==> src/rtl/ucie_ctl_rx_path_if.sv <==
// ucie_ctl_rx_path_if: bundle of the RDI receive inputs and the FDI receive outputs
// for ucie_ctl_rx_path. The slave modport is the controller's view; master is the
// environment (PHY plus protocol layer) driving it.
// Optional macro UCIE_CTL_RX_PARITY_EN adds i_rdi_pl_parity and o_rx_parity_err.
interface ucie_ctl_rx_path_if #(
  parameter int D_SIZE = 64,
  parameter int P_SIZE = 3
);
  logic [3:0]        i_fdi_pl_state_sts;
  logic              i_rdi_pl_valid;
  logic [D_SIZE-1:0] i_rdi_pl_data;
  logic              i_fdi_lp_rx_rdy;
  logic              o_fdi_pl_valid;
  logic [D_SIZE-1:0] o_fdi_pl_data;
  logic              o_rx_overf_err;
  logic [P_SIZE:0]   o_rx_fifo_level;
`ifdef UCIE_CTL_RX_PARITY_EN
  logic              i_rdi_pl_parity;
  logic              o_rx_parity_err;
`endif

  modport master (
`ifdef UCIE_CTL_RX_PARITY_EN
    output i_rdi_pl_parity,
    input  o_rx_parity_err,
`endif
    output i_fdi_pl_state_sts,
    output i_rdi_pl_valid,
    output i_rdi_pl_data,
    output i_fdi_lp_rx_rdy,
    input  o_fdi_pl_valid,
    input  o_fdi_pl_data,
    input  o_rx_overf_err,
    input  o_rx_fifo_level
  );

  modport slave (
`ifdef UCIE_CTL_RX_PARITY_EN
    input  i_rdi_pl_parity,
    output o_rx_parity_err,
`endif
    input  i_fdi_pl_state_sts,
    input  i_rdi_pl_valid,
    input  i_rdi_pl_data,
    input  i_fdi_lp_rx_rdy,
    output o_fdi_pl_valid,
    output o_fdi_pl_data,
    output o_rx_overf_err,
    output o_rx_fifo_level
  );
endinterface

==> src/rtl/ucie_ctl_rx_path.sv <==
// ucie_ctl_rx_path: UCIe receive datapath controller. RDI words are buffered in a
// synchronous FIFO and presented on FDI through a valid/ready output register.
// Traffic is gated on the FDI link state; leaving Active drains what is buffered.
// Optional macro UCIE_CTL_RX_PARITY_EN enables even-parity checking of RDI words.
module ucie_ctl_rx_path #(
  parameter logic [3:0] UCIE_ACTIVE = 4'd1,
  parameter int         FIFO_D_SIZE = 64,
  parameter int         FIFO_P_SIZE = 3
) (
  input  logic            i_clk,
  input  logic            i_rst,
  ucie_ctl_rx_path_if.slave bus
);

  localparam int                 DEPTH     = 1 << FIFO_P_SIZE;
  localparam logic [FIFO_P_SIZE:0] DEPTH_CNT = (FIFO_P_SIZE+1)'(DEPTH);

  typedef enum logic [1:0] {
    S_IDLE   = 2'd0,
    S_ACTIVE = 2'd1,
    S_DRAIN  = 2'd2
  } state_t;

  state_t state_q;
  state_t state_n;

  logic [FIFO_D_SIZE-1:0] mem [DEPTH];
  logic [FIFO_P_SIZE-1:0] wr_ptr_q;
  logic [FIFO_P_SIZE-1:0] rd_ptr_q;
  logic [FIFO_P_SIZE:0]   count_q;
  logic                   out_valid_q;
  logic [FIFO_D_SIZE-1:0] out_data_q;
  logic                   overf_q;

  logic link_active;
  logic fifo_empty;
  logic fifo_full;
  logic wr_allowed;
  logic rd_allowed;
  logic word_good;
  logic wr_attempt;
  logic wr_en;
  logic rd_en;
  logic overflow;
  logic out_accept;

  assign link_active = (bus.i_fdi_pl_state_sts == UCIE_ACTIVE);
  assign fifo_empty  = (count_q == '0);
  assign fifo_full   = (count_q == DEPTH_CNT);

`ifdef UCIE_CTL_RX_PARITY_EN
  logic parity_q;
  logic parity_fail;

  // Even parity: the parity bit equals the XOR of all data bits.
  assign word_good   = ((^bus.i_rdi_pl_data) == bus.i_rdi_pl_parity);
  assign parity_fail = wr_attempt && !word_good;
`else
  assign word_good   = 1'b1;
`endif

  // Read/write qualification; a full FIFO still accepts a write when a read frees a slot.
  assign wr_attempt = wr_allowed && bus.i_rdi_pl_valid;
  assign out_accept = out_valid_q && bus.i_fdi_lp_rx_rdy;
  assign rd_en      = rd_allowed && !fifo_empty && (!out_valid_q || bus.i_fdi_lp_rx_rdy);
  assign wr_en      = wr_attempt && word_good && (!fifo_full || rd_en);
  assign overflow   = wr_attempt && word_good && fifo_full && !rd_en;

  // State register.
  always_ff @(posedge i_clk) begin
    // NOTE: sequential state uses non-blocking assignments so every register samples pre-edge values.
    if (i_rst) state_q <= S_IDLE;
    else       state_q <= state_n;
  end

  // Next-state logic; a word written in the last Active cycle still forces a drain.
  always_comb begin
    // NOTE: defaulting every comb output first keeps the block free of inferred latches.
    state_n = state_q;
    unique case (state_q)
      S_IDLE: begin
        if (link_active) state_n = S_ACTIVE;
      end
      S_ACTIVE: begin
        if (!link_active) begin
          if (!fifo_empty || out_valid_q || wr_en) state_n = S_DRAIN;
          else                                     state_n = S_IDLE;
        end
      end
      S_DRAIN: begin
        if (link_active)                      state_n = S_ACTIVE;
        else if (fifo_empty && !out_valid_q)  state_n = S_IDLE;
      end
      default: state_n = S_IDLE;
    endcase
  end

  // FSM outputs: which side of the FIFO is enabled in each state.
  always_comb begin
    wr_allowed = 1'b0;
    rd_allowed = 1'b0;
    unique case (state_q)
      S_ACTIVE: begin
        wr_allowed = 1'b1;
        rd_allowed = 1'b1;
      end
      S_DRAIN: rd_allowed = 1'b1;
      default: ;
    endcase
  end

  // FIFO storage; payload only, so it carries no reset.
  always_ff @(posedge i_clk) begin
    // NOTE: the memory array is deliberately not reset; pointers and count define validity.
    if (wr_en) mem[wr_ptr_q] <= bus.i_rdi_pl_data;
  end

  // Pointers and occupancy; pointers wrap naturally at the power-of-two depth.
  always_ff @(posedge i_clk) begin
    if (i_rst) begin
      wr_ptr_q <= '0;
      rd_ptr_q <= '0;
      count_q  <= '0;
    end else begin
      if (wr_en) wr_ptr_q <= wr_ptr_q + 1'b1;
      if (rd_en) rd_ptr_q <= rd_ptr_q + 1'b1;
      unique case ({wr_en, rd_en})
        2'b10:   count_q <= count_q + 1'b1;
        2'b01:   count_q <= count_q - 1'b1;
        default: count_q <= count_q;
      endcase
    end
  end

  // Output register: loads the FIFO head when free or being accepted, holds otherwise.
  always_ff @(posedge i_clk) begin
    if (i_rst) begin
      out_valid_q <= 1'b0;
      out_data_q  <= '0;
    end else if (rd_en) begin
      out_valid_q <= 1'b1;
      out_data_q  <= mem[rd_ptr_q];
    end else if (out_accept) begin
      out_valid_q <= 1'b0;
    end
  end

  // Sticky error flags; cleared whenever the FSM is heading into idle.
  always_ff @(posedge i_clk) begin
    if (i_rst)                  overf_q <= 1'b0;
    else if (state_n == S_IDLE) overf_q <= 1'b0;
    else if (overflow)          overf_q <= 1'b1;
  end

`ifdef UCIE_CTL_RX_PARITY_EN
  // Sticky parity error with the same clear rules as overflow.
  always_ff @(posedge i_clk) begin
    if (i_rst)                  parity_q <= 1'b0;
    else if (state_n == S_IDLE) parity_q <= 1'b0;
    else if (parity_fail)       parity_q <= 1'b1;
  end

  assign bus.o_rx_parity_err = parity_q;
`endif

  assign bus.o_fdi_pl_valid  = out_valid_q;
  assign bus.o_fdi_pl_data   = out_data_q;
  assign bus.o_rx_overf_err  = overf_q;
  assign bus.o_rx_fifo_level = count_q;

endmodule
==> src/flat_wrapper.sv <==
// flat-port wrapper written by rule: the top's interface ports become plain ports
module ucie_ctl_rx_path_flat 
#(
  parameter logic [3:0] UCIE_ACTIVE = 4'd1,
  parameter int         FIFO_D_SIZE = 64,
  parameter int         FIFO_P_SIZE = 3
)
  (i_clk, i_rst, bus_i_fdi_pl_state_sts, bus_i_rdi_pl_valid, bus_i_rdi_pl_data, bus_i_fdi_lp_rx_rdy, bus_o_fdi_pl_valid, bus_o_fdi_pl_data, bus_o_rx_overf_err, bus_o_rx_fifo_level);
  ucie_ctl_rx_path_if bus_i ();
  input  logic i_clk;
  input  logic i_rst;
  input wire logic [$bits(bus_i.i_fdi_pl_state_sts)-1:0] bus_i_fdi_pl_state_sts;
  input wire logic [$bits(bus_i.i_rdi_pl_valid)-1:0] bus_i_rdi_pl_valid;
  input wire logic [$bits(bus_i.i_rdi_pl_data)-1:0] bus_i_rdi_pl_data;
  input wire logic [$bits(bus_i.i_fdi_lp_rx_rdy)-1:0] bus_i_fdi_lp_rx_rdy;
  output wire logic [$bits(bus_i.o_fdi_pl_valid)-1:0] bus_o_fdi_pl_valid;
  output wire logic [$bits(bus_i.o_fdi_pl_data)-1:0] bus_o_fdi_pl_data;
  output wire logic [$bits(bus_i.o_rx_overf_err)-1:0] bus_o_rx_overf_err;
  output wire logic [$bits(bus_i.o_rx_fifo_level)-1:0] bus_o_rx_fifo_level;
  assign bus_i.i_fdi_pl_state_sts = bus_i_fdi_pl_state_sts;
  assign bus_i.i_rdi_pl_valid = bus_i_rdi_pl_valid;
  assign bus_i.i_rdi_pl_data = bus_i_rdi_pl_data;
  assign bus_i.i_fdi_lp_rx_rdy = bus_i_fdi_lp_rx_rdy;
  assign bus_o_fdi_pl_valid = bus_i.o_fdi_pl_valid;
  assign bus_o_fdi_pl_data = bus_i.o_fdi_pl_data;
  assign bus_o_rx_overf_err = bus_i.o_rx_overf_err;
  assign bus_o_rx_fifo_level = bus_i.o_rx_fifo_level;
  ucie_ctl_rx_path #(.UCIE_ACTIVE(UCIE_ACTIVE), .FIFO_D_SIZE(FIFO_D_SIZE), .FIFO_P_SIZE(FIFO_P_SIZE)) u_core (.i_clk(i_clk), .i_rst(i_rst), .bus(bus_i));
endmodule
==> config.mk <==
export PLATFORM = asap7
export DESIGN_NAME = ucie_ctl_rx_path_flat
export DESIGN_NICKNAME = d
export VERILOG_FILES = /design/src/rtl/ucie_ctl_rx_path_if.sv /design/src/rtl/ucie_ctl_rx_path.sv /design/src/flat_wrapper.sv
export SDC_FILE = /design/constraint.sdc
export NUM_CORES = 1
export LEC_CHECK = 0
export ABC_CLOCK_PERIOD_IN_PS = 530
export BUFFER_PORTS_ARGS = -buffer_cell BUFx2_ASAP7_75t_R
export CAP_MARGIN = 10
export CORE_AREA = 1.5 1.5 28.2 28.4
export CORNER = WC
export CTS_CLUSTER_SIZE = 28
export DETAILED_ROUTE_END_ITERATION = 7
export DIE_AREA = 0 0 29.7 29.9
export PLACE_DENSITY = 0.84
export SETUP_SLACK_MARGIN = 50.0
export SYNTH_ARGS = -nofsm -noshare
export SYNTH_HDL_FRONTEND = slang
export SYNTH_SLANG_ARGS = --single-unit
==> constraint.sdc <==
# times in ps, capacitances in fF
create_clock -name i_clk -period 530 [get_ports i_clk]
set_clock_uncertainty 20 [all_clocks]
set_input_delay 53 -clock i_clk [delete_from_list [all_inputs] [get_ports i_clk]]
set_output_delay 53 -clock i_clk [all_outputs]
set_load 5 [all_outputs]
==> flow_summary.json <==
{
  "setup_viol": 0,
  "cts.sinks": 590,
  "grt_util_m2_pct": 23.9,
  "instances_no_fill": 3517,
  "pin_count": 142,
  "holdWs_ps": 6.60,
  "crit_family": "compound AO/OA/AOI/OAI gates",
  "async_reset_ff_share_pct": 0,
  "critPathLaunchType": "flip-flop",
  "final_cell_mix": "DFFHQNx1, NAND2x1, BUFx2",
  "swShare_pct": 21.4,
  "dieArea_sq_um": 888,
  "rows": 99,
  "cts_inserted_buffers": 34,
  "wl_mm": 7.86,
  "fin_util_pct": 60.6,
  "area_growth_pct": 11.8,
  "drc": 0,
  "fin_tns_setup_ps": 0,
  "worst_pin_slew_ps": 224,
  "top_usage_layer": "M2",
  "grt_pass1_wl_mm": 12.2,
  "crit_arrival_ps": 594,
  "slew_violations": 0,
  "grt_pass1_vias": 24173,
  "power_frac_seq_pct": 54.1,
  "fmax_ghz": 2.01,
  "clkPwrFrac_pct": 37.5,
  "period_minus_slack_ps": 497,
  "cts_tree": "built",
  "cts.clk_slew.worst_paths_ps": 24,
  "cts_root_buffer": "BUFx8",
  "relSlewSlack_pct": 29.9,
  "rr_startpoint": "u_core.state_q[0]",
  "place_inst": 3238,
  "synth_cells": 3024,
  "die_y_um": 29.9,
  "dp_hpwl_mm": 4.94,
  "use_m3_pct": 21.7,
  "drt-initial-drc-count": 656,
  "syn_avg_cell_area_sq_um": 0.128,
  "layout_commonest_cell": "DFFHQNx1",
  "ys_warn_count": 1,
  "seq_area_sq_um": 172,
  "place.gp.congestion": 0.547,
  "required_ps": 627,
  "irDropWorstVdd_uv": 3980,
  "syn_nets": 3097,
  "grt_max_degree": 81,
  "fin_crit_sh_pct": 93.8,
  "timing.critical_path.cells": "XNOR2x1 > OA211x2 > BUFx3 > NOR3x2 > BUFx16f > NOR2x1 > AO21x1",
  "n_fill_cell": 3250,
  "cts.path.max_buffers": 3,
  "hold_class": "input port to flip-flop",
  "multi_input_area_sq_um": 178,
  "synth-main-ff-cell": "DFFHQNx1",
  "cpMaxStageDelayCell": "DFFHQNx1",
  "internal_power_mw": 1.62,
  "synth_area_sq_um": 386,
  "crit_buf_inv": 2,
  "start_util_pct": 54.2,
  "power.leakage_nw": 6140,
  "hold_viol_final": 0,
  "crit_cells": 7,
  "crit_start": "u_core.state_q[0]",
  "coreArea_sq_um": 713,
  "cts-htree-levels": 2,
  "diodes": 0,
  "wl_per_cell_um": 2.24,
  "cp-end-kind": "flip-flop",
  "rrSetupSlack_ps": 33,
  "synth-seq-cells": 590,
  "p_sw_mw": 0.445,
  "drive_above_1_share_pct": 37.5,
  "dr.pass1.iters": 4,
  "maxCapViolCount": 0,
  "power_frac_comb_pct": 8.5,
  "cp_max_fo": 64,
  "reg2regPathDepth": 7,
  "via_per_inst": 7.50,
  "ys_seq_area_share_pct": 44.5,
  "ant_nets": 0,
  "path_class": "flip-flop to flip-flop",
  "ys_types": 30,
  "routed-via-count": 26372,
  "die_w_um": 29.7,
  "grtUsageTotal_pct": 10.1,
  "p_per_area_mw_per_mm2": 4800,
  "endpoint": "u_core.mem[0][63]",
  "r2r-end": "u_core.mem[0][63]",
  "status": "completed",
  "grt_overflow": 0,
  "clk_latency_ps": 131,
  "final_nets": 3319,
  "rsz0062_at_grt": "yes",
  "max_stage_delay_ps": 95,
  "m4_usage_pct": 1.63,
  "portBuffers": 141
}
Yosys cell counts, drive strengths merged, types with 2 or more instances:
cell	n	area, sq um
AO21	193	16.9
BUF	296	26.6
OA211	259	30.2
OR3	138	12.1
INV	339	14.8
AND2	6	0.525
NAND2	582	50.9
OAI21	4	0.467
XNOR2	3	0.496
AO32	64	7.46
AOI21	2	0.233
OA21	321	32.8
DFFHQN	590	172
OR5	2	0.233
NOR3	5	0.802
NAND3	2	0.321
AND3	8	0.700
OR4	6	0.612
AND4	2	0.204
NOR2	197	17.2
cell type report:
cell class / count / share of cell area (%)
Sequential cell: 590 / 39.8
Clock inverter: 6 / 0.111
Timing Repair Buffer: 482 / 10.5
Clock buffer: 53 / 3.16
Inverter: 339 / 3.45
Tap cell: 248 / 1.67
Multi-Input combinational cell: 1799 / 41.3
layer usage:
layer  part of all wire, %  wire [um]
M7                       0          0
M6                       0          0
M5                     1.9        152
M4                      11        856
M3                      51       4040
M2                      36       2810
how the worst min path moves through the flow:
stage / slack [ps] / cells past startpoint / end / startpoint
final: 7 / 4 / u_core.mem[2][19] / bus_i_rdi_pl_data[19]
after global routing: 0.7 / 4 / u_core.mem[3][61] / bus_i_rdi_pl_data[61]
after floorplan: 46 / 1 / u_core.mem[0][10] / bus_i_rdi_pl_data[10]
after detailed placement: 68 / 2 / u_core.bus.o_rx_fifo_level[0] / i_rst
after global placement: 65 / 2 / u_core.bus.o_rx_fifo_level[0] / i_rst
after CTS: 0.005 / 4 / u_core.mem[0][28] / bus_i_rdi_pl_data[28]
logic make-up (layout without fill, tap and decap cells):
| logic type | count (synthesis) | after routing | synth area share (%) |
|---|---|---|---|
| XOR/XNOR | 3 | 3 | 0.128 |
| AO/OA/AOI/OAI | 846 | 846 | 22.9 |
| AND/OR/NAND/NOR | 949 | 949 | 21.7 |
| adder cells (fa/ha/maj) | 1 | 1 | 0.0528 |
| buffers and inverters | 635 | 880 | 10.7 |
| flip-flops | 590 | 590 | 44.5 |
timing repair:
| action | in CTS | in global routing |
|---|---|---|
| gates cloned | 3 | 13 |
| hold buffers | 173 | 1 |
| hold endpoints to repair | 526 | 3 |
| setup buffers | 16 | 14 |
| pin swaps | 2 | 11 |
| setup endpoints to repair | 379 | 404 |
| resized for setup | 43 | 94 |
state kept, by name (all words and copies together), names as in the netlist:
signal	flops
u_core.bus.o_fdi_pl_valid	1
u_core.rd_ptr_q	3
u_core.wr_ptr_q	3
u_core.mem	512
u_core.bus.o_rx_fifo_level	4
u_core.bus.o_rx_overf_err	1
u_core.state_q	2
u_core.bus.o_fdi_pl_data	64
worst min-delay path, stage by stage:
cell and delay (ps):
BUFx2 23, BUFx2 27, BUFx2 38, AO21x1 37
through the flow:
step / setup WS [ps] / cell area (sq um) / total power, mW
after floorplan: 31.3 / 391 / 1.28
after CTS: 37.7 / 425 / 2.07
after global placement: 29.3 / 395 / 1.31
after global routing: 21.3 / 432 / 2.12
after detailed placement: 17.4 / 395 / 1.31
final: 33.0 / 432 / 2.07
power groups by stage:
stage,Combinational (mW),Sequential (mW),Clock (mW)
after floorplan,0.128,1.15,0
after global placement,0.153,1.15,0
after detailed placement,0.156,1.15,0
after CTS,0.174,1.12,0.779
after global routing,0.185,1.12,0.808
final,0.176,1.12,0.777
Note: power is estimated with default switching activity, not from simulation.
